The PDK used here is IHP SG13G2 with a modified .lib file: the timing, capacitance and power values were changed, while the .lef, .gds and wire RC files are unchanged. All results below are for the modified .lib, and differ from what the original PDK gives.

File: config.mk
export PLATFORM = ihp-sg13g2
export DESIGN_NAME = walk_service_controller
export DESIGN_NICKNAME = d
export VERILOG_FILES = /design/src/rtl/walk_service_controller.sv
export SDC_FILE = /design/constraint.sdc
export NUM_CORES = 1
export LEC_CHECK = 0
export BUFFER_PORTS_ARGS = -buffer_cell sg13g2_buf_2
export CELL_PAD_IN_SITES_DETAIL_PLACEMENT = 1
export CELL_PAD_IN_SITES_GLOBAL_PLACEMENT = 1
export CORE_MARGIN = 20
export CORE_UTILIZATION = 38
export CTS_BUF_LIST = sg13g2_buf_2
export CTS_CLUSTER_SIZE = 8
export DETAILED_ROUTE_END_ITERATION = 10
export LIB_FILES = /design/modified/sg13g2_stdcell_typ_1p20V_25C.lib
export PLACE_DENSITY = 0.72
export SLEW_MARGIN = 15
export SYNTH_ARGS = -nofsm -noshare
export SYNTH_HDL_FRONTEND = slang
export SYNTH_SLANG_ARGS = --single-unit
File: constraint.sdc
create_clock -name clk -period 1 [get_ports clk]
set_input_delay 0.2 -clock clk [delete_from_list [all_inputs] [get_ports clk]]
set_output_delay 0.2 -clock clk [all_outputs]
set_load 0.03 [all_outputs]
File: src/rtl/walk_service_controller.sv
// Pedestrian walk service: request a slot, time WALK then flashing DON'T-WALK, release the slot.
// Latency: walk_req 1 cycle after a pending walk is seen with no grant; all outputs registered.
// Backpressure: waits in REQ for walk_ack; ticks are ignored until the grant arrives.
//
// Ports:
//   clk, sys_reset (async, active-low)  - clock and reset
//   tick                                - one-cycle timebase enable
//   walkRegister_status                 - pending-walk flag from the walk register
//   walk_ack                            - grant from the main sequencer (all vehicle heads red)
//   walk_req / walk_done                - slot request / one-cycle release pulse
//   walkRegister_reset                  - one-cycle clear pulse on the first WALK cycle
//   walk_light / dont_walk_light        - pedestrian lamps
//   walk_busy                           - high whenever not idle
module walk_service_controller #(
  parameter int WALK_TIME  = 8,
  parameter int FLASH_TIME = 4,
  parameter int CNT_W      = 8
) (
  input  logic clk,
  input  logic sys_reset,
  input  logic tick,
  input  logic walkRegister_status,
  input  logic walk_ack,
  output logic walk_req,
  output logic walk_done,
  output logic walkRegister_reset,
  output logic walk_light,
  output logic dont_walk_light,
  output logic walk_busy
);

  typedef enum logic [2:0] {
    S_IDLE,
    S_REQ,
    S_WALK,
    S_FLASH,
    S_DONE
  } state_t;

  state_t             state_q, state_d;
  logic [CNT_W-1:0]   cnt_q, cnt_d;
  logic               walk_req_q, walk_req_d;
  logic               walk_done_q, walk_done_d;
  logic               wr_reset_q, wr_reset_d;
  logic               walk_light_q, walk_light_d;
  logic               dont_walk_q, dont_walk_d;
  logic               walk_busy_q, walk_busy_d;

  // Next state and counter. The counter holds "ticks remaining minus one",
  // so the tick that finds it at zero is the last one of the interval.
  always_comb begin
    state_d = state_q;
    cnt_d   = cnt_q;
    case (state_q)
      S_IDLE: begin
        // A grant still held from the previous slot blocks a new request.
        if (walkRegister_status && !walk_ack) state_d = S_REQ;
      end
      S_REQ: begin
        if (walk_ack) begin
          state_d = S_WALK;
          cnt_d   = CNT_W'(WALK_TIME - 1);
        end
      end
      S_WALK: begin
        if (tick) begin
          if (cnt_q == '0) begin
            state_d = S_FLASH;
            cnt_d   = CNT_W'(FLASH_TIME - 1);
          end else begin
            cnt_d = cnt_q - CNT_W'(1);
          end
        end
      end
      S_FLASH: begin
        if (tick) begin
          if (cnt_q == '0) state_d = S_DONE;
          else             cnt_d   = cnt_q - CNT_W'(1);
        end
      end
      S_DONE:  state_d = S_IDLE;
      default: state_d = S_IDLE;
    endcase
  end

  // Outputs are decoded from the next state so they register alongside it.
  always_comb begin
    walk_req_d   = (state_d == S_REQ) || (state_d == S_WALK) || (state_d == S_FLASH);
    walk_done_d  = (state_d == S_DONE);
    wr_reset_d   = (state_d == S_WALK) && (state_q == S_REQ);
    walk_light_d = (state_d == S_WALK);
    walk_busy_d  = (state_d != S_IDLE);
    if (state_d == S_FLASH) begin
      // FLASH starts solid, then toggles on every tick that stays in FLASH.
      if (state_q != S_FLASH) dont_walk_d = 1'b1;
      else if (tick)          dont_walk_d = ~dont_walk_q;
      else                    dont_walk_d = dont_walk_q;
    end else begin
      dont_walk_d = (state_d != S_WALK);
    end
  end

  always_ff @(posedge clk or negedge sys_reset) begin
    if (!sys_reset) begin
      state_q      <= S_IDLE;
      cnt_q        <= '0;
      walk_req_q   <= 1'b0;
      walk_done_q  <= 1'b0;
      wr_reset_q   <= 1'b0;
      walk_light_q <= 1'b0;
      dont_walk_q  <= 1'b1;
      walk_busy_q  <= 1'b0;
    end else begin
      state_q      <= state_d;
      cnt_q        <= cnt_d;
      walk_req_q   <= walk_req_d;
      walk_done_q  <= walk_done_d;
      wr_reset_q   <= wr_reset_d;
      walk_light_q <= walk_light_d;
      dont_walk_q  <= dont_walk_d;
      walk_busy_q  <= walk_busy_d;
    end
  end

  assign walk_req           = walk_req_q;
  assign walk_done          = walk_done_q;
  assign walkRegister_reset = wr_reset_q;
  assign walk_light         = walk_light_q;
  assign dont_walk_light    = dont_walk_q;
  assign walk_busy          = walk_busy_q;

endmodule

File: ihp-sg13g2_excerpts/config.mk
# Excerpt of ihp-sg13g2/config.mk
# A value set with ?= is a default, which the design's own settings replace.
export DONT_USE_CELLS += \
sg13g2_lgcp_1 \
sg13g2_sighold \
sg13g2_slgcp_1 \
sg13g2_dfrbp_2
export CORE_MARGIN ?= 17.5
export PLACE_DENSITY ?= 0.65
export MIN_ROUTING_LAYER    ?= Metal2
export MAX_ROUTING_LAYER    ?= Metal5
File: ihp-sg13g2_excerpts/tech.lef
# Excerpt of ihp-sg13g2/lef/sg13g2_tech.lef
LAYER Metal2
  TYPE ROUTING ;
  DIRECTION VERTICAL ;
  PITCH 0.48 ;
  WIDTH 0.20 ;
END Metal2
LAYER Metal3
  TYPE ROUTING ;
  DIRECTION HORIZONTAL ;
  PITCH 0.42 ;
  WIDTH 0.20 ;
END Metal3
LAYER Metal4
  TYPE ROUTING ;
  DIRECTION VERTICAL ;
  PITCH 0.48 ;
  WIDTH 0.20 ;
END Metal4
LAYER Metal5
  TYPE ROUTING ;
  DIRECTION HORIZONTAL ;
  PITCH 0.42 ;
  WIDTH 0.20 ;
END Metal5
# Excerpt of ihp-sg13g2/lef/sg13g2_stdcell.lef
SITE CoreSite
  CLASS CORE ;
  SIZE 0.48 BY 3.78 ;
END CoreSite
File: ihp-sg13g2_excerpts/setRC.tcl
# Excerpt of ihp-sg13g2/setRC.tcl
# kohm/um and pF/um, for estimates until the routed wires are extracted.
set_layer_rc -layer Metal2 -resistance 2.53519E-03 -capacitance 1.69121E-04
set_layer_rc -layer Metal3 -resistance 1.54329E-03 -capacitance 1.82832E-04
set_layer_rc -layer Metal4 -resistance 6.31424E-04 -capacitance 1.66454E-04
set_layer_rc -layer Metal5 -resistance 6.84051E-04 -capacitance 8.57431E-05
set_wire_rc -signal -resistance 2.07259E-03 -capacitance 1.73072E-04
set_wire_rc -clock -resistance 2.48603E-03 -capacitance 1.44812E-04
File: ihp-sg13g2_excerpts/modified/cells.lib
/* modified .lib (not the original values) */
/* Excerpt of the modified library that the flow read. It holds, for a selection of cell families,
   the type with the most total area after synthesis of run 1. It also covers part of the worst
   setup path after layout of run 1. Some of that path's arcs have their delay table, with only the
   index points near the path's slews and loads. The other tables are samples, cut to their first
   index points. Everything else is left out. */
/* /design/modified/sg13g2_stdcell_typ_1p20V_25C.lib (modified) */
library (sg13g2_stdcell_typ_1p20V_25C) {
  delay_model : table_lookup;
  capacitive_load_unit (1,pf);
  leakage_power_unit : "1pW";
  time_unit : "1ns";
  voltage_unit : "1V";
  nom_voltage : 1.2;
  power_lut_template (POWER_7x7ds1) {
    variable_1 : input_transition_time;
    variable_2 : total_output_net_capacitance;
  }
  lu_table_template (TIMING_DELAY_7x7ds1) {
    variable_1 : input_net_transition;
    variable_2 : total_output_net_capacitance;
  }
  power_lut_template (passive_POWER_7x1ds1) {
    variable_1 : input_transition_time;
  }
  cell (sg13g2_a21oi_1) {
    area : 9.072;
    cell_leakage_power : 137.372;
    pin (Y) {
      direction : "output";
      function : "!((A1*A2)+B1)";
      timing () {
        related_pin : "A1";
        timing_sense : negative_unate;
        timing_type : combinational;
        cell_rise (TIMING_DELAY_7x7ds1) {
          index_1 ("0.0186, 0.0966");
          index_2 ("0.001, 0.0234");
          values ( \
            "0.0272079, 0.103648", \
            "0.0421357, 0.122474" \
          );
        }
      }
    }
    pin (A1) {
      direction : "input";
      capacitance : 0.00319476;
    }
    pin (A2) {
      direction : "input";
      capacitance : 0.00323246;
    }
    pin (B1) {
      direction : "input";
      capacitance : 0.00305099;
    }
  }
  cell (sg13g2_and2_1) {
    area : 9.072;
    cell_leakage_power : 239.441;
    pin (X) {
      direction : "output";
      function : "(A*B)";
      timing () {
        related_pin : "B";
        timing_sense : positive_unate;
        timing_type : combinational;
        cell_rise (TIMING_DELAY_7x7ds1) {
          index_1 ("0.0186, 0.0966, 0.174");
          index_2 ("0.001, 0.0234");
          values ( \
            "0.0609434, 0.120148", \
            "0.0875325, 0.147416", \
            "0.10566, 0.166573" \
          );
        }
      }
    }
    pin (A) {
      direction : "input";
      capacitance : 0.00246628;
    }
    pin (B) {
      direction : "input";
      capacitance : 0.00246004;
    }
  }
  cell (sg13g2_and4_1) {
    area : 14.5152;
    pin (X) {
      direction : "output";
      function : "(A*B*C*D)";
      timing () {
        related_pin : "D";
        timing_sense : positive_unate;
        timing_type : combinational;
        cell_rise (TIMING_DELAY_7x7ds1) {
          index_1 ("0.0966, 0.174, 0.3294");
          index_2 ("0.001, 0.0234");
          values ( \
            "0.144152, 0.215729", \
            "0.161806, 0.234283", \
            "0.188948, 0.263756" \
          );
        }
      }
    }
    pin (A) {
      direction : "input";
      capacitance : 0.00229868;
    }
    pin (B) {
      direction : "input";
      capacitance : 0.00242092;
    }
    pin (C) {
      direction : "input";
      capacitance : 0.00241645;
    }
    pin (D) {
      direction : "input";
      capacitance : 0.00242418;
    }
  }
  cell (sg13g2_buf_1) {
    area : 7.2576;
    cell_leakage_power : 155.547;
    pin (X) {
      direction : "output";
      function : "A";
      timing () {
        related_pin : "A";
        timing_sense : positive_unate;
        timing_type : combinational;
        cell_rise (TIMING_DELAY_7x7ds1) {
          index_1 ("0.0186, 0.0966");
          index_2 ("0.001, 0.0234, 0.039");
          values ( \
            "0.0402577, 0.0934052, 0.128702", \
            "0.0672092, 0.120875, 0.156229" \
          );
        }
      }
    }
    pin (A) {
      direction : "input";
      capacitance : 0.00239919;
    }
  }
  cell (sg13g2_dfrbpq_1) {
    area : 48.9888;
    cell_leakage_power : 617.724;
    pin (Q) {
      direction : "output";
      function : "IQ";
      timing () {
        related_pin : "CLK";
        timing_sense : non_unate;
        timing_type : rising_edge;
        cell_fall (TIMING_DELAY_7x7ds1) {
          index_1 ("0.0186, 0.0966");
          index_2 ("0.001, 0.0234, 0.039, 0.0648");
          values ( \
            "0.129599, 0.175659, 0.204734, 0.252722", \
            "0.161191, 0.207357, 0.236547, 0.284509" \
          );
        }
      }
    }
    pin (CLK) {
      direction : "input";
      capacitance : 0.0026312;
      internal_power () {
        rise_power (passive_POWER_7x1ds1) {
          index_1 ("0.0186, 0.0966, 0.174");
          values ( \
            "0.0086165, 0.00831519, 0.00833578" \
          );
        }
      }
    }
    pin (D) {
      direction : "input";
      capacitance : 0.00134864;
    }
    pin (RESET_B) {
      direction : "input";
      capacitance : 0.00483233;
    }
    ff (IQ,IQN) {
      clear : "RESET_B'";
      clocked_on : "CLK";
      next_state : "D";
    }
  }
  cell (sg13g2_inv_1) {
    area : 5.4432;
    cell_leakage_power : 114.036;
    pin (Y) {
      direction : "output";
      function : "!(A)";
      timing () {
        related_pin : "A";
        timing_sense : negative_unate;
        timing_type : combinational;
        cell_rise (TIMING_DELAY_7x7ds1) {
          index_1 ("0.0186, 0.0966");
          index_2 ("0.001, 0.0234");
          values ( \
            "0.0176856, 0.0730113", \
            "0.0342567, 0.109546" \
          );
        }
      }
    }
    pin (A) {
      direction : "input";
      capacitance : 0.00364166;
    }
  }
  cell (sg13g2_nand3b_1) {
    area : 12.7008;
    cell_leakage_power : 221.965;
    pin (Y) {
      direction : "output";
      function : "!(!A_N*B*C)";
      timing () {
        related_pin : "A_N";
        timing_sense : positive_unate;
        timing_type : combinational;
        cell_rise (TIMING_DELAY_7x7ds1) {
          index_1 ("0.0186, 0.0966");
          index_2 ("0.001, 0.0234, 0.039");
          values ( \
            "0.0340429, 0.07409, 0.100956", \
            "0.0547751, 0.0952146, 0.122171" \
          );
        }
      }
    }
    pin (A_N) {
      direction : "input";
      capacitance : 0.00226701;
    }
    pin (B) {
      direction : "input";
      capacitance : 0.00303255;
    }
    pin (C) {
      direction : "input";
      capacitance : 0.00304964;
    }
  }
  cell (sg13g2_nor4_2) {
    area : 21.7728;
    cell_leakage_power : 231.461;
    pin (Y) {
      direction : "output";
      function : "!(A+B+C+D)";
      timing () {
        related_pin : "D";
        timing_sense : negative_unate;
        timing_type : combinational;
        cell_rise (TIMING_DELAY_7x7ds1) {
          index_1 ("0.0186, 0.0966");
          index_2 ("0.001, 0.0468, 0.078");
          values ( \
            "0.0554167, 0.302523, 0.466916", \
            "0.0770181, 0.325323, 0.490351" \
          );
        }
      }
      internal_power () {
        related_pin : "D";
        rise_power (POWER_7x7ds1) {
          index_1 ("0.0186, 0.0966, 0.174");
          index_2 ("0.001, 0.0468, 0.078");
          values ( \
            "0.00603272, 0.00655906, 0.00654625", \
            "0.00577089, 0.00616651, 0.00623167", \
            "0.00598898, 0.0060522, 0.00611038" \
          );
        }
      }
    }
    pin (A) {
      direction : "input";
      capacitance : 0.00529817;
    }
    pin (B) {
      direction : "input";
      capacitance : 0.00525979;
    }
    pin (C) {
      direction : "input";
      capacitance : 0.0052183;
    }
    pin (D) {
      direction : "input";
      capacitance : 0.00509125;
    }
  }
  cell (sg13g2_o21ai_1) {
    area : 9.072;
    cell_leakage_power : 172.23;
    pin (Y) {
      direction : "output";
      function : "!((A1+A2)*B1)";
      timing () {
        related_pin : "A1";
        timing_sense : negative_unate;
        timing_type : combinational;
        cell_rise (TIMING_DELAY_7x7ds1) {
          index_1 ("0.0186, 0.0966");
          index_2 ("0.001, 0.0234");
          values ( \
            "0.0541416, 0.181138", \
            "0.0772321, 0.207386" \
          );
        }
      }
      internal_power () {
        related_pin : "B1";
        rise_power (POWER_7x7ds1) {
          index_1 ("0.0186, 0.0966, 0.174");
          index_2 ("0.001, 0.0234, 0.039");
          values ( \
            "0.00101842, 0.00132726, 0.00132267", \
            "0.000926194, 0.00118532, 0.00120876", \
            "0.00101536, 0.00109833, 0.00118033" \
          );
        }
      }
    }
    pin (A1) {
      direction : "input";
      capacitance : 0.00364127;
    }
    pin (A2) {
      direction : "input";
      capacitance : 0.00360785;
    }
    pin (B1) {
      direction : "input";
      capacitance : 0.0034664;
    }
  }
  cell (sg13g2_or4_2) {
    area : 16.3296;
    cell_leakage_power : 209.205;
    pin (X) {
      direction : "output";
      function : "(A+B+C+D)";
      timing () {
        related_pin : "A";
        timing_sense : positive_unate;
        timing_type : combinational;
        cell_fall (TIMING_DELAY_7x7ds1) {
          index_1 ("0.0186, 0.0966");
          index_2 ("0.001, 0.0468");
          values ( \
            "0.148291, 0.215702", \
            "0.165044, 0.232334" \
          );
        }
      }
    }
    pin (A) {
      direction : "input";
      capacitance : 0.00233681;
    }
    pin (B) {
      direction : "input";
      capacitance : 0.00227057;
    }
    pin (C) {
      direction : "input";
      capacitance : 0.00224179;
    }
    pin (D) {
      direction : "input";
      capacitance : 0.00216403;
    }
  }
}
The following results are with the modified .lib, not the original.
-- Use of the excerpt's cells after synthesis of run 1
- instances and area (cell ; count ; area (um2)):
    dfrbpq_1 ; 16 ; 783.8
    o21ai_1 ; 10 ; 90.7
    nor4_2 ; 3 ; 65.3
    nand3b_1 ; 5 ; 63.5
    a21oi_1 ; 6 ; 54.4
    inv_1 ; 6 ; 32.7
    and2_1 ; 3 ; 27.2
    or4_2 ; 1 ; 16.3
    and4_1 ; 1 ; 14.5
    buf_1 ; 1 ; 7.3
    other types (15) ; 40 ; 384.5
    total ; 92 ; 1540.3

-- Worst setup path after layout of run 1, arc by arc
Loads are pin plus wire capacitance. Wire resistance can move a delay away from a plain table lookup.
- kind: reg-to-reg
- launch clock arrival: 0.1424 ns
- arcs (cell ; timing arc ; transitions ; wire delay to the input (ns) ; input transition (ns) ; fanout ; load (pF) ; arc delay (ns)):
    dfrbpq_1 ; CLK -> Q ; rise -> fall ; 0.0000 ; 0.0352 ; 8 ; 0.0333 ; 0.2005
    or4_2 ; A -> X ; fall -> fall ; 0.0006 ; 0.0904 ; 4 ; 0.0219 ; 0.1941
    nor4_2 ; D -> Y ; fall -> rise ; 0.0004 ; 0.0525 ; 3 ; 0.0127 ; 0.1280
    and4_1 ; D -> X ; rise -> rise ; 0.0001 ; 0.1465 ; 3 ; 0.0141 ; 0.1975
    and2_1 ; B -> X ; rise -> rise ; 0.0001 ; 0.0690 ; 1 ; 0.0040 ; 0.0861
- arrival: 0.9500 ns
- required time: 1.0474 ns
- slack: 0.0974 ns

The following results are with the modified .lib, not the original.
==> results of run 1 <==
==> critical path: cells and delay by family, from the launching register on <==
family           cells  cell delay [ns]
DFF                  1             0.20
and+or+nand+nor      4             0.61
==> state kept, by name (all words and copies together), names as in the netlist <==
signal,count
walkRegister_reset,1
cnt_q,8
walk_busy,1
walk_light,1
walk_req,1
dont_walk_light,1
state_q,3
==> through the flow <==
step | util | hold slack, ns
finish | 0.451 | 0.198
global route | 0.451 | 0.187
CTS | 0.451 | 0.193
detailed placement | 0.439 | 0.237
global placement | 0.439 | 0.227
floorplan | - | 0.225
==> path summary, 6_finish.rpt <==
check / start / end / cells past startpoint / slack (ns)
min in group asynchronous: sys_reset / cnt_q[4] / 1 / 0.22
worst min register to register: state_q[2] / walk_light / 1 / 0.25
max in group asynchronous: sys_reset / walk_busy / 2 / 0.57
worst min-delay path: walkRegister_status / walk_busy / 3 / 0.20
worst max-delay path: cnt_q[0] / state_q[2] / 4 / 0.1
worst max register to register: cnt_q[0] / state_q[2] / 4 / 0.1
==> Yosys cell counts, drive strengths merged <==
library cell  instances
nor4                  4
or2                   2
nand3                 5
a221oi                2
a21o                  3
nand4                 1
nor2                  6
or4                   2
and2                  3
inv                   6
or3                   1
nand2b                4
a21oi                 6
nor3                  3
nor2b                 1
nand2                 6
nand3b                5
and4                  1
a22oi                 4
buf                   1
o21ai                10
dfrbpq               16
==> metal layers <==
metal,part of all wire,wire length (um),vias up,GRT usage
Metal1,-,-,393,-
Metal4,0.026,75,0,0
Metal5,0,0,-,0
Metal3,0.43,1250,10,0.0622
Metal2,0.55,1610,371,0.116
==> cell type report <==
| class | count | area, sq um | share of cell area |
|---|---|---|---|
| flip-flops and latches | 16 | 784 | 0.454 |
| inverters | 6 | 32.7 | 0.0189 |
| repair buffers | 18 | 149 | 0.0861 |
| multi-input cells | 69 | 717 | 0.415 |
| clock buffers | 5 | 45.4 | 0.0263 |
==> power by group through the flow <==
| stage | logic (mW) | registers (mW) | clock network, mW |
|---|---|---|---|
| after floorplan | 0.418 | 1.10 | 0 |
| after global placement | 0.654 | 1.08 | 0 |
| after detailed placement | 0.667 | 1.09 | 0 |
| after CTS | 0.673 | 1.08 | 0.205 |
| after global routing | 0.763 | 1.11 | 0.231 |
| final | 0.670 | 1.08 | 0.197 |
==> kinds of logic (layout without fill, tap and decap cells) <==
group	after synthesis	after routing	synth area share
flip-flops	16	16	0.509
buffers and inverters	7	29	0.0259
AND/OR/NAND/NOR	44	44	0.299
AO/OA/AOI/OAI	25	25	0.166
==> results.sh, run 1 <==
export IMPL_setup_viol=0
export IMPL_cp_start_kind="flop"
export IMPL_fin_crit_sh=0.903
export IMPL_numCtsBuffers=5
export IMPL_synth_largest_area_cell="dfrbpq_1"
export IMPL_synth_top_cell_area_share=0.509
export IMPL_timing_final_ws_setup_ns=0.0974
export IMPL_syn2layout_area_growth_pct=12.1
export IMPL_antenna_cells=0
export IMPL_vias=774
export IMPL_ios=11
export IMPL_dpl_instance_area_sq_um=1680
export IMPL_final_cell_mix="dfrbpq_1, buf_2, o21ai_1"
export IMPL_clk_latency_ns=0.15
export IMPL_first_pass_iters=4
export IMPL_final_common_cell="dfrbpq_1"
export IMPL_rsz0062_at_grt="no"
export IMPL_p_total_mw=1.95
export IMPL_syn_area_per_cell_sq_um=16.7
export IMPL_clockBufferDepth=2
export IMPL_status="finished, final reports clean"
export IMPL_yosysUniqueCellTypes=25
export IMPL_hp_class="primary input to flop"
export IMPL_p_leak_nw=286
export IMPL_skew_ns=0.00726
export IMPL_ctsHoldBuffers=0
export IMPL_wirelength_um=2940
export IMPL_drive_gt1_frac=0.175
export IMPL_cp_slowest_stage_delay_ns=0.20
export IMPL_p_per_area_nw_per_um2=1130
export IMPL_cts_setup_buffers=0
export IMPL_core_area_sq_um=3830
export IMPL_p_comb_frac=0.344
export IMPL_die_area_sq_um=10700
export IMPL_maxCapViolCount=0
export IMPL_nFillCells=273
export IMPL_dpl_cell_count=109
export IMPL_syn_inst=92
export IMPL_numPortBuffers=10
export IMPL_synthesis_area_sq_um=1540
export IMPL_initial_core_util=0.402
export IMPL_drv_fanout=0
export IMPL_p_int_mw=1.20
export IMPL_maxSlewViolCount=0
export IMPL_synth_seq_cells=16
export IMPL_drt_initial_drc_count=30
export IMPL_seq_area_frac_synth=0.509
export IMPL_max_slew_margin=0.925
export IMPL_hpwl_um=2290
export IMPL_swShare=0.382
export IMPL_drc_errors=0
export IMPL_cts_sinks=16
export IMPL_gr_total_overflow=0
export IMPL_row_count=16
export IMPL_place_gp_congestion=0.469
export IMPL_grt_usage=0.0428
export IMPL_cts_tree="built"
export IMPL_grt_max_degree=9
export IMPL_crit_fanout=8
export IMPL_die_h_um=104
export IMPL_setup_tns_final_ns=0
export IMPL_final_min_clock_period_ns=0.903
export IMPL_synth_area_top_cells="dfrbpq_1, o21ai_1, nor4_2, nand3b_1, a21oi_1"
export IMPL_finalNonFillerCells=114
export IMPL_crit_slowest_cell="dfrbpq_1"
export IMPL_root_buffer="buf_2"
export IMPL_wire_per_inst_um=25.8
export IMPL_viasPerCell=6.79
export IMPL_crit_chain="or4_2 -> nor4_2 -> and4_1 -> and2_1"
export IMPL_dp_slack_ns=0.106
export IMPL_power_share_clock=0.101
export IMPL_cts_max_level=2
export IMPL_vdd_drop_max_mv=4.40
export IMPL_crit_type="flop to flop"
export IMPL_grt_pass1_wl_um=4950
export IMPL_fmax_mhz=1110
export IMPL_finalNetCount=121
export IMPL_grt_pass1_vias=803
export IMPL_synth_nets=97
export IMPL_hold_violations=0
export IMPL_drtAntennaViolNets=0
export IMPL_yosysWarningCount=1
export IMPL_p_seq_frac=0.555
export IMPL_post_cts_resized=0
export IMPL_power_switching_mw=0.746
export IMPL_end_kind="flop"
export IMPL_antenna_found_initial=0
export IMPL_arrival_ns=0.95
export IMPL_tightestPinTransition_ns=0.188
export IMPL_die_w_um=104
export IMPL_cts_clk_slew_worst_paths_ns=0.04
export IMPL_design_area_sq_um=1730
export IMPL_well_tap_count=0
export IMPL_required_ns=1.05
No activity file was read; power rests on OpenSTA's default activity.
==> inputs of run 2 (changes only) <==
--- a/config.mk
+++ b/config.mk
@@ -14,7 +14,7 @@
 export CTS_CLUSTER_SIZE = 8
 export DETAILED_ROUTE_END_ITERATION = 10
 export LIB_FILES = /design/modified/sg13g2_stdcell_typ_1p20V_25C.lib
-export PLACE_DENSITY = 0.72
+export PLACE_DENSITY = 0.7
 export SLEW_MARGIN = 15
 export SYNTH_ARGS = -nofsm -noshare
 export SYNTH_HDL_FRONTEND = slang
The following results are with the modified .lib, not the original.
==> run 2 against run 1 <==
  * Setup slack better by 0.013 ns
  * Clock-buffer cell count unchanged
  * Wire length down 1.1%
  * Die area unchanged
  * Register-to-register slack about the same
  * Critical endpoint unchanged
  * Largest cell class unchanged
  * Largest power group unchanged
==> results.sh, run 2 (synthesized netlist as in run 1, its figures left out) <==
export IMPL_drive_gt1_frac=0.175
export IMPL_tightestPinTransition_ns=0.201
export IMPL_hold_start="walkRegister_status"
export IMPL_die_w_um=104
export IMPL_nFillCells=290
export IMPL_wirelength_um=2900
export IMPL_cts_sinks=16
export IMPL_top_layer_used="Metal4"
export IMPL_root_buffer="buf_2"
export IMPL_seq_area_sq_um=784
export IMPL_dp_slack_ns=0.121
export IMPL_final_min_clock_period_ns=0.889
export IMPL_die_h_um=104
export IMPL_maxSlewViolCount=0
export IMPL_crit_slowest_cell="dfrbpq_1"
export IMPL_dpl_instance_area_sq_um=1680
export IMPL_place_gp_congestion=0.478
export IMPL_final_cell_mix="dfrbpq_1, buf_2, o21ai_1"
export IMPL_crit_path_start="cnt_q[0]"
export IMPL_p_total_mw=1.95
export IMPL_vdd_drop_max_mv=4.65
export IMPL_numCtsBuffers=5
export IMPL_p_leak_nw=277
export IMPL_wl_metal4_um=50
export IMPL_crit_chain="or4_2 -> nor4_2 -> and4_1 -> and2_1"
export IMPL_viasPerCell=6.54
export IMPL_rsz0062_at_grt="no"
export IMPL_cts_setup_buffers=0
export IMPL_ctsHoldBuffers=0
export IMPL_status="finished, final reports clean"
export IMPL_clk_latency_ns=0.15
export IMPL_finalNetCount=121
export IMPL_clockBufferDepth=2
export IMPL_first_pass_iters=4
export IMPL_fin_crit_sh=0.889
export IMPL_initial_core_util=0.402
export IMPL_grt_usage=0.0416
export IMPL_grt_max_degree=9
export IMPL_required_ns=1.05
export IMPL_grt_pass1_vias=802
export IMPL_crit_fanout=8
export IMPL_cts_tree="built"
export IMPL_arrival_ns=0.94
export IMPL_post_cts_resized=0
export IMPL_vias=746
export IMPL_p_per_area_nw_per_um2=1130
export IMPL_timing_final_ws_setup_ns=0.111
export IMPL_drc_errors=0
export IMPL_maxCapViolCount=0
export IMPL_ios=11
export IMPL_syn2layout_area_growth_pct=12.1
export IMPL_antenna_found_initial=0
export IMPL_cts_clk_slew_worst_paths_ns=0.04
export IMPL_multi_input_area_sq_um=717
export IMPL_wire_per_inst_um=25.5
export IMPL_final_common_cell="dfrbpq_1"
export IMPL_row_count=16
export IMPL_grt_pass1_wl_um=4740
export IMPL_skew_ns=0.00929
export IMPL_hold_violations=0
export IMPL_r2r_start="cnt_q[0]"
export IMPL_hpwl_um=2220
export IMPL_numPortBuffers=10
export IMPL_setup_tns_final_ns=0
export IMPL_wl_metal3_um=1390
export IMPL_cts_max_level=2
export IMPL_setup_viol=0
export IMPL_final_util=0.451
export IMPL_crit_type="flop to flop"
export IMPL_well_tap_count=0
export IMPL_cp_slowest_stage_delay_ns=0.20
export IMPL_design_area_sq_um=1730
export IMPL_end_kind="flop"
export IMPL_gr_total_overflow=0
export IMPL_antenna_cells=0
export IMPL_fmax_mhz=1120
export IMPL_max_slew_margin=0.920
export IMPL_cp_start_kind="flop"
export IMPL_regMostFlops="cnt_q"
export IMPL_hp_class="primary input to flop"
export IMPL_die_area_sq_um=10700
export IMPL_top_regs="cnt_q x8, state_q x3"
export IMPL_drv_fanout=0
export IMPL_drt_initial_drc_count=39
export IMPL_core_area_sq_um=3830
export IMPL_largest_register_ffs=8
export IMPL_drt_metal2_wl_um=1460
export IMPL_drtAntennaViolNets=0
run 2: cell counts in the layout (fill, tap and decap cells not counted):
Identical to the previous run, type by type.
run 2: worst max-delay path: cells and delay by family, from the launching register on:
kind	cells	cell delay [ns]
flip-flops	1	0.20
AND/OR/NAND/NOR	4	0.60
run 2: path summary, 6_finish.rpt:
kind | end | slack, ns | cells after the start
min in group asynchronous | state_q[0] | 0.22 | 1
worst min register to register | walk_light | 0.26 | 1
worst max-delay path | state_q[2] | 0.11 | 4
worst min-delay path | walk_busy | 0.19 | 3
worst max register to register | state_q[2] | 0.11 | 4
max in group asynchronous | cnt_q[7] | 0.56 | 2
run 2: per-stage QoR:
stage / hold WS, ns / instances
after floorplan: 0.225 / 92
after global placement: 0.253 / 109
after detailed placement: 0.255 / 109
after CTS: 0.178 / 114
after global routing: 0.175 / 114
final: 0.186 / 114
run 2: layout make-up:
type | instances | area share
Clock buffer | 5 | 0.0263
Sequential cell | 16 | 0.454
Inverter | 6 | 0.0189
Timing Repair Buffer | 18 | 0.0861
Multi-Input combinational cell | 69 | 0.415
run 2: metal layers:
| layer | vias to the layer above | global-route usage |
|---|---|---|
| Metal1 | 394 | - |
| Metal3 | 5 | 0.0686 |
| Metal5 | - | 0 |
| Metal4 | 0 | 0 |
| Metal2 | 347 | 0.102 |
run 2: power by group:
part | total (mW) | internal, mW | switching [mW]
registers | 1.07 | 0.918 | 0.154
clock network | 0.205 | 0.0634 | 0.142
logic | 0.677 | 0.220 | 0.457
total | 1.95 | 1.20 | 0.752
==> inputs of run 3 (changes only) <==
==> constraint.sdc (replaced) <==
create_clock -name clk -period 1 [get_ports clk]
set_input_delay 0.05 -clock clk [delete_from_list [all_inputs] [get_ports clk]]
set_output_delay 0.05 -clock clk [all_outputs]
set_load 0.03 [all_outputs]
The following results are with the modified .lib, not the original.
==> run 3 against run 2 <==
  * Wire length up 0.65%
  * Final cell count unchanged
  * Die area unchanged
  * First-iteration DRC count down 49%
  * Sequential share of layout area unchanged
  * Clock-buffer cell count unchanged
  * Highest routed layer unchanged
==> results.sh, run 3 (synthesized netlist as in run 1, its figures left out) <==
export IMPL_maxSlewViolCount=0
export IMPL_arrival_ns=0.92
export IMPL_p_int_mw=1.20
export IMPL_setup_tns_final_ns=0
export IMPL_hold_depth=3
export IMPL_clk_latency_ns=0.15
export IMPL_die_w_um=104
export IMPL_p_per_area_nw_per_um2=1130
export IMPL_fmax_mhz=1140
export IMPL_largest_register_ffs=8
export IMPL_cts_max_level=2
export IMPL_root_buffer="buf_2"
export IMPL_max_slew_margin=0.917
export IMPL_grt_max_degree=9
export IMPL_swShare=0.383
export IMPL_grt_pass1_wl_um=4890
export IMPL_grt_usage=0.0428
export IMPL_antenna_found_initial=0
export IMPL_vias=753
export IMPL_required_ns=1.05
export IMPL_cts_tree="built"
export IMPL_nFillCells=278
export IMPL_design_area_sq_um=1730
export IMPL_cp_start_kind="flop"
export IMPL_status="finished, final reports clean"
export IMPL_holdPathEnd="walk_busy"
export IMPL_ios=11
export IMPL_die_area_sq_um=10700
export IMPL_end_kind="flop"
export IMPL_path_buf_inv=0
export IMPL_setup_viol=0
export IMPL_crit_slowest_cell="dfrbpq_1"
export IMPL_cp_slowest_stage_delay_ns=0.20
export IMPL_cts_clk_slew_worst_paths_ns=0.04
export IMPL_syn2layout_area_growth_pct=12.1
export IMPL_rr_worst_depth=4
export IMPL_ctsHoldBuffers=0
export IMPL_hold_start="walkRegister_status"
export IMPL_skew_ns=0.00794
export IMPL_drtAntennaViolNets=0
export IMPL_grt_pass1_vias=828
export IMPL_die_h_um=104
export IMPL_r2r_slack_ns=0.12
export IMPL_first_pass_iters=4
export IMPL_wire_per_inst_um=25.6
export IMPL_core_area_sq_um=3830
export IMPL_dp_slack_ns=0.129
export IMPL_vdd_drop_max_mv=6.29
export IMPL_crit_fanout=8
export IMPL_cts_sinks=16
export IMPL_power_share_clock=0.104
export IMPL_path_delay_family="simple AND/OR/NAND/NOR gates"
export IMPL_wirelength_um=2920
export IMPL_maxCapViolCount=0
export IMPL_crit_type="flop to flop"
export IMPL_crit_chain="or4_2 -> nor4_2 -> and4_1 -> and2_1"
export IMPL_dpl_instance_area_sq_um=1680
export IMPL_p_comb_frac=0.347
export IMPL_fin_crit_sh=0.876
export IMPL_final_min_clock_period_ns=0.876
export IMPL_regMostFlops="cnt_q"
export IMPL_final_common_cell="dfrbpq_1"
export IMPL_initial_core_util=0.402
export IMPL_drive_gt1_frac=0.175
export IMPL_numCtsBuffers=5
export IMPL_post_cts_resized=0
export IMPL_drv_fanout=0
export IMPL_tightestPinTransition_ns=0.208
export IMPL_antenna_cells=0
export IMPL_p_seq_frac=0.549
export IMPL_timing_final_ws_setup_ns=0.124
export IMPL_drc_errors=0
export IMPL_hpwl_um=2220
export IMPL_rsz0062_at_grt="no"
export IMPL_r2r_end="state_q[2]"
export IMPL_dpl_cell_count=109
export IMPL_hold_violations=0
export IMPL_multi_input_area_sq_um=717
export IMPL_finalNetCount=121
export IMPL_row_count=16
export IMPL_seq_area_sq_um=784
export IMPL_well_tap_count=0
export IMPL_final_cell_mix="dfrbpq_1, buf_2, o21ai_1"
export IMPL_gr_total_overflow=0
export IMPL_hp_class="primary input to flop"
export IMPL_p_leak_nw=282
export IMPL_place_gp_congestion=0.472
export IMPL_power_switching_mw=0.747
export IMPL_finalNonFillerCells=114
export IMPL_viasPerCell=6.61
export IMPL_r2r_start="cnt_q[0]"
export IMPL_top_regs="cnt_q x8, state_q x3"
export IMPL_drt_initial_drc_count=20
export IMPL_clockBufferDepth=2
export IMPL_cts_setup_buffers=0
export IMPL_numPortBuffers=10
## run 3: worst min-delay path, delay by kind of cell
kind / cells / cell delay, ns
buffers and inverters: 1 / 0.05
AND/OR/NAND/NOR: 1 / 0.03
AO/OA/AOI/OAI: 1 / 0.03
## run 3: area by class of cell
cell class	count	area share
Clock buffer	5	0.0263
Inverter	6	0.0189
Multi-Input combinational cell	69	0.415
Sequential cell	16	0.454
Timing Repair Buffer	18	0.0861
## run 3: worst max path at each step
stage,startpoint,end,depth (start not counted)
6_report,cnt_q[0],state_q[2],4
5_1_grt,cnt_q[0],state_q[2],4
4_1_cts,cnt_q[0],state_q[2],4
3_5_place_dp,cnt_q[0],state_q[2],4
3_3_place_gp,cnt_q[0],state_q[2],4
2_1_floorplan,cnt_q[0],state_q[2],4
## run 3: layer usage
layer	global-route usage	wire, um	up-vias
Metal1	-	-	395
Metal2	0.100	1450	354
Metal3	0.0740	1460	4
Metal4	0	10	0
Metal5	0	0	-
## run 3: per-stage QoR
stage	power (mW)	utilization	hold WS (ns)
4_1_cts	1.96	0.451	0.0294
5_1_grt	2.10	0.451	0.0284
6_report	1.95	0.451	0.0340
2_1_floorplan	1.52	-	0.119
3_5_place_dp	1.75	0.439	0.192
3_3_place_gp	1.74	0.439	0.194
## run 3: power by group through the flow
stage               sequential (mW)  clock [mW]  combinational, mW
floorplan                      1.10           0              0.418
global placement               1.07           0              0.665
detailed placement             1.08           0              0.675
CTS                            1.07       0.210              0.684
global route                   1.09       0.238              0.773
finish                         1.07       0.203              0.677
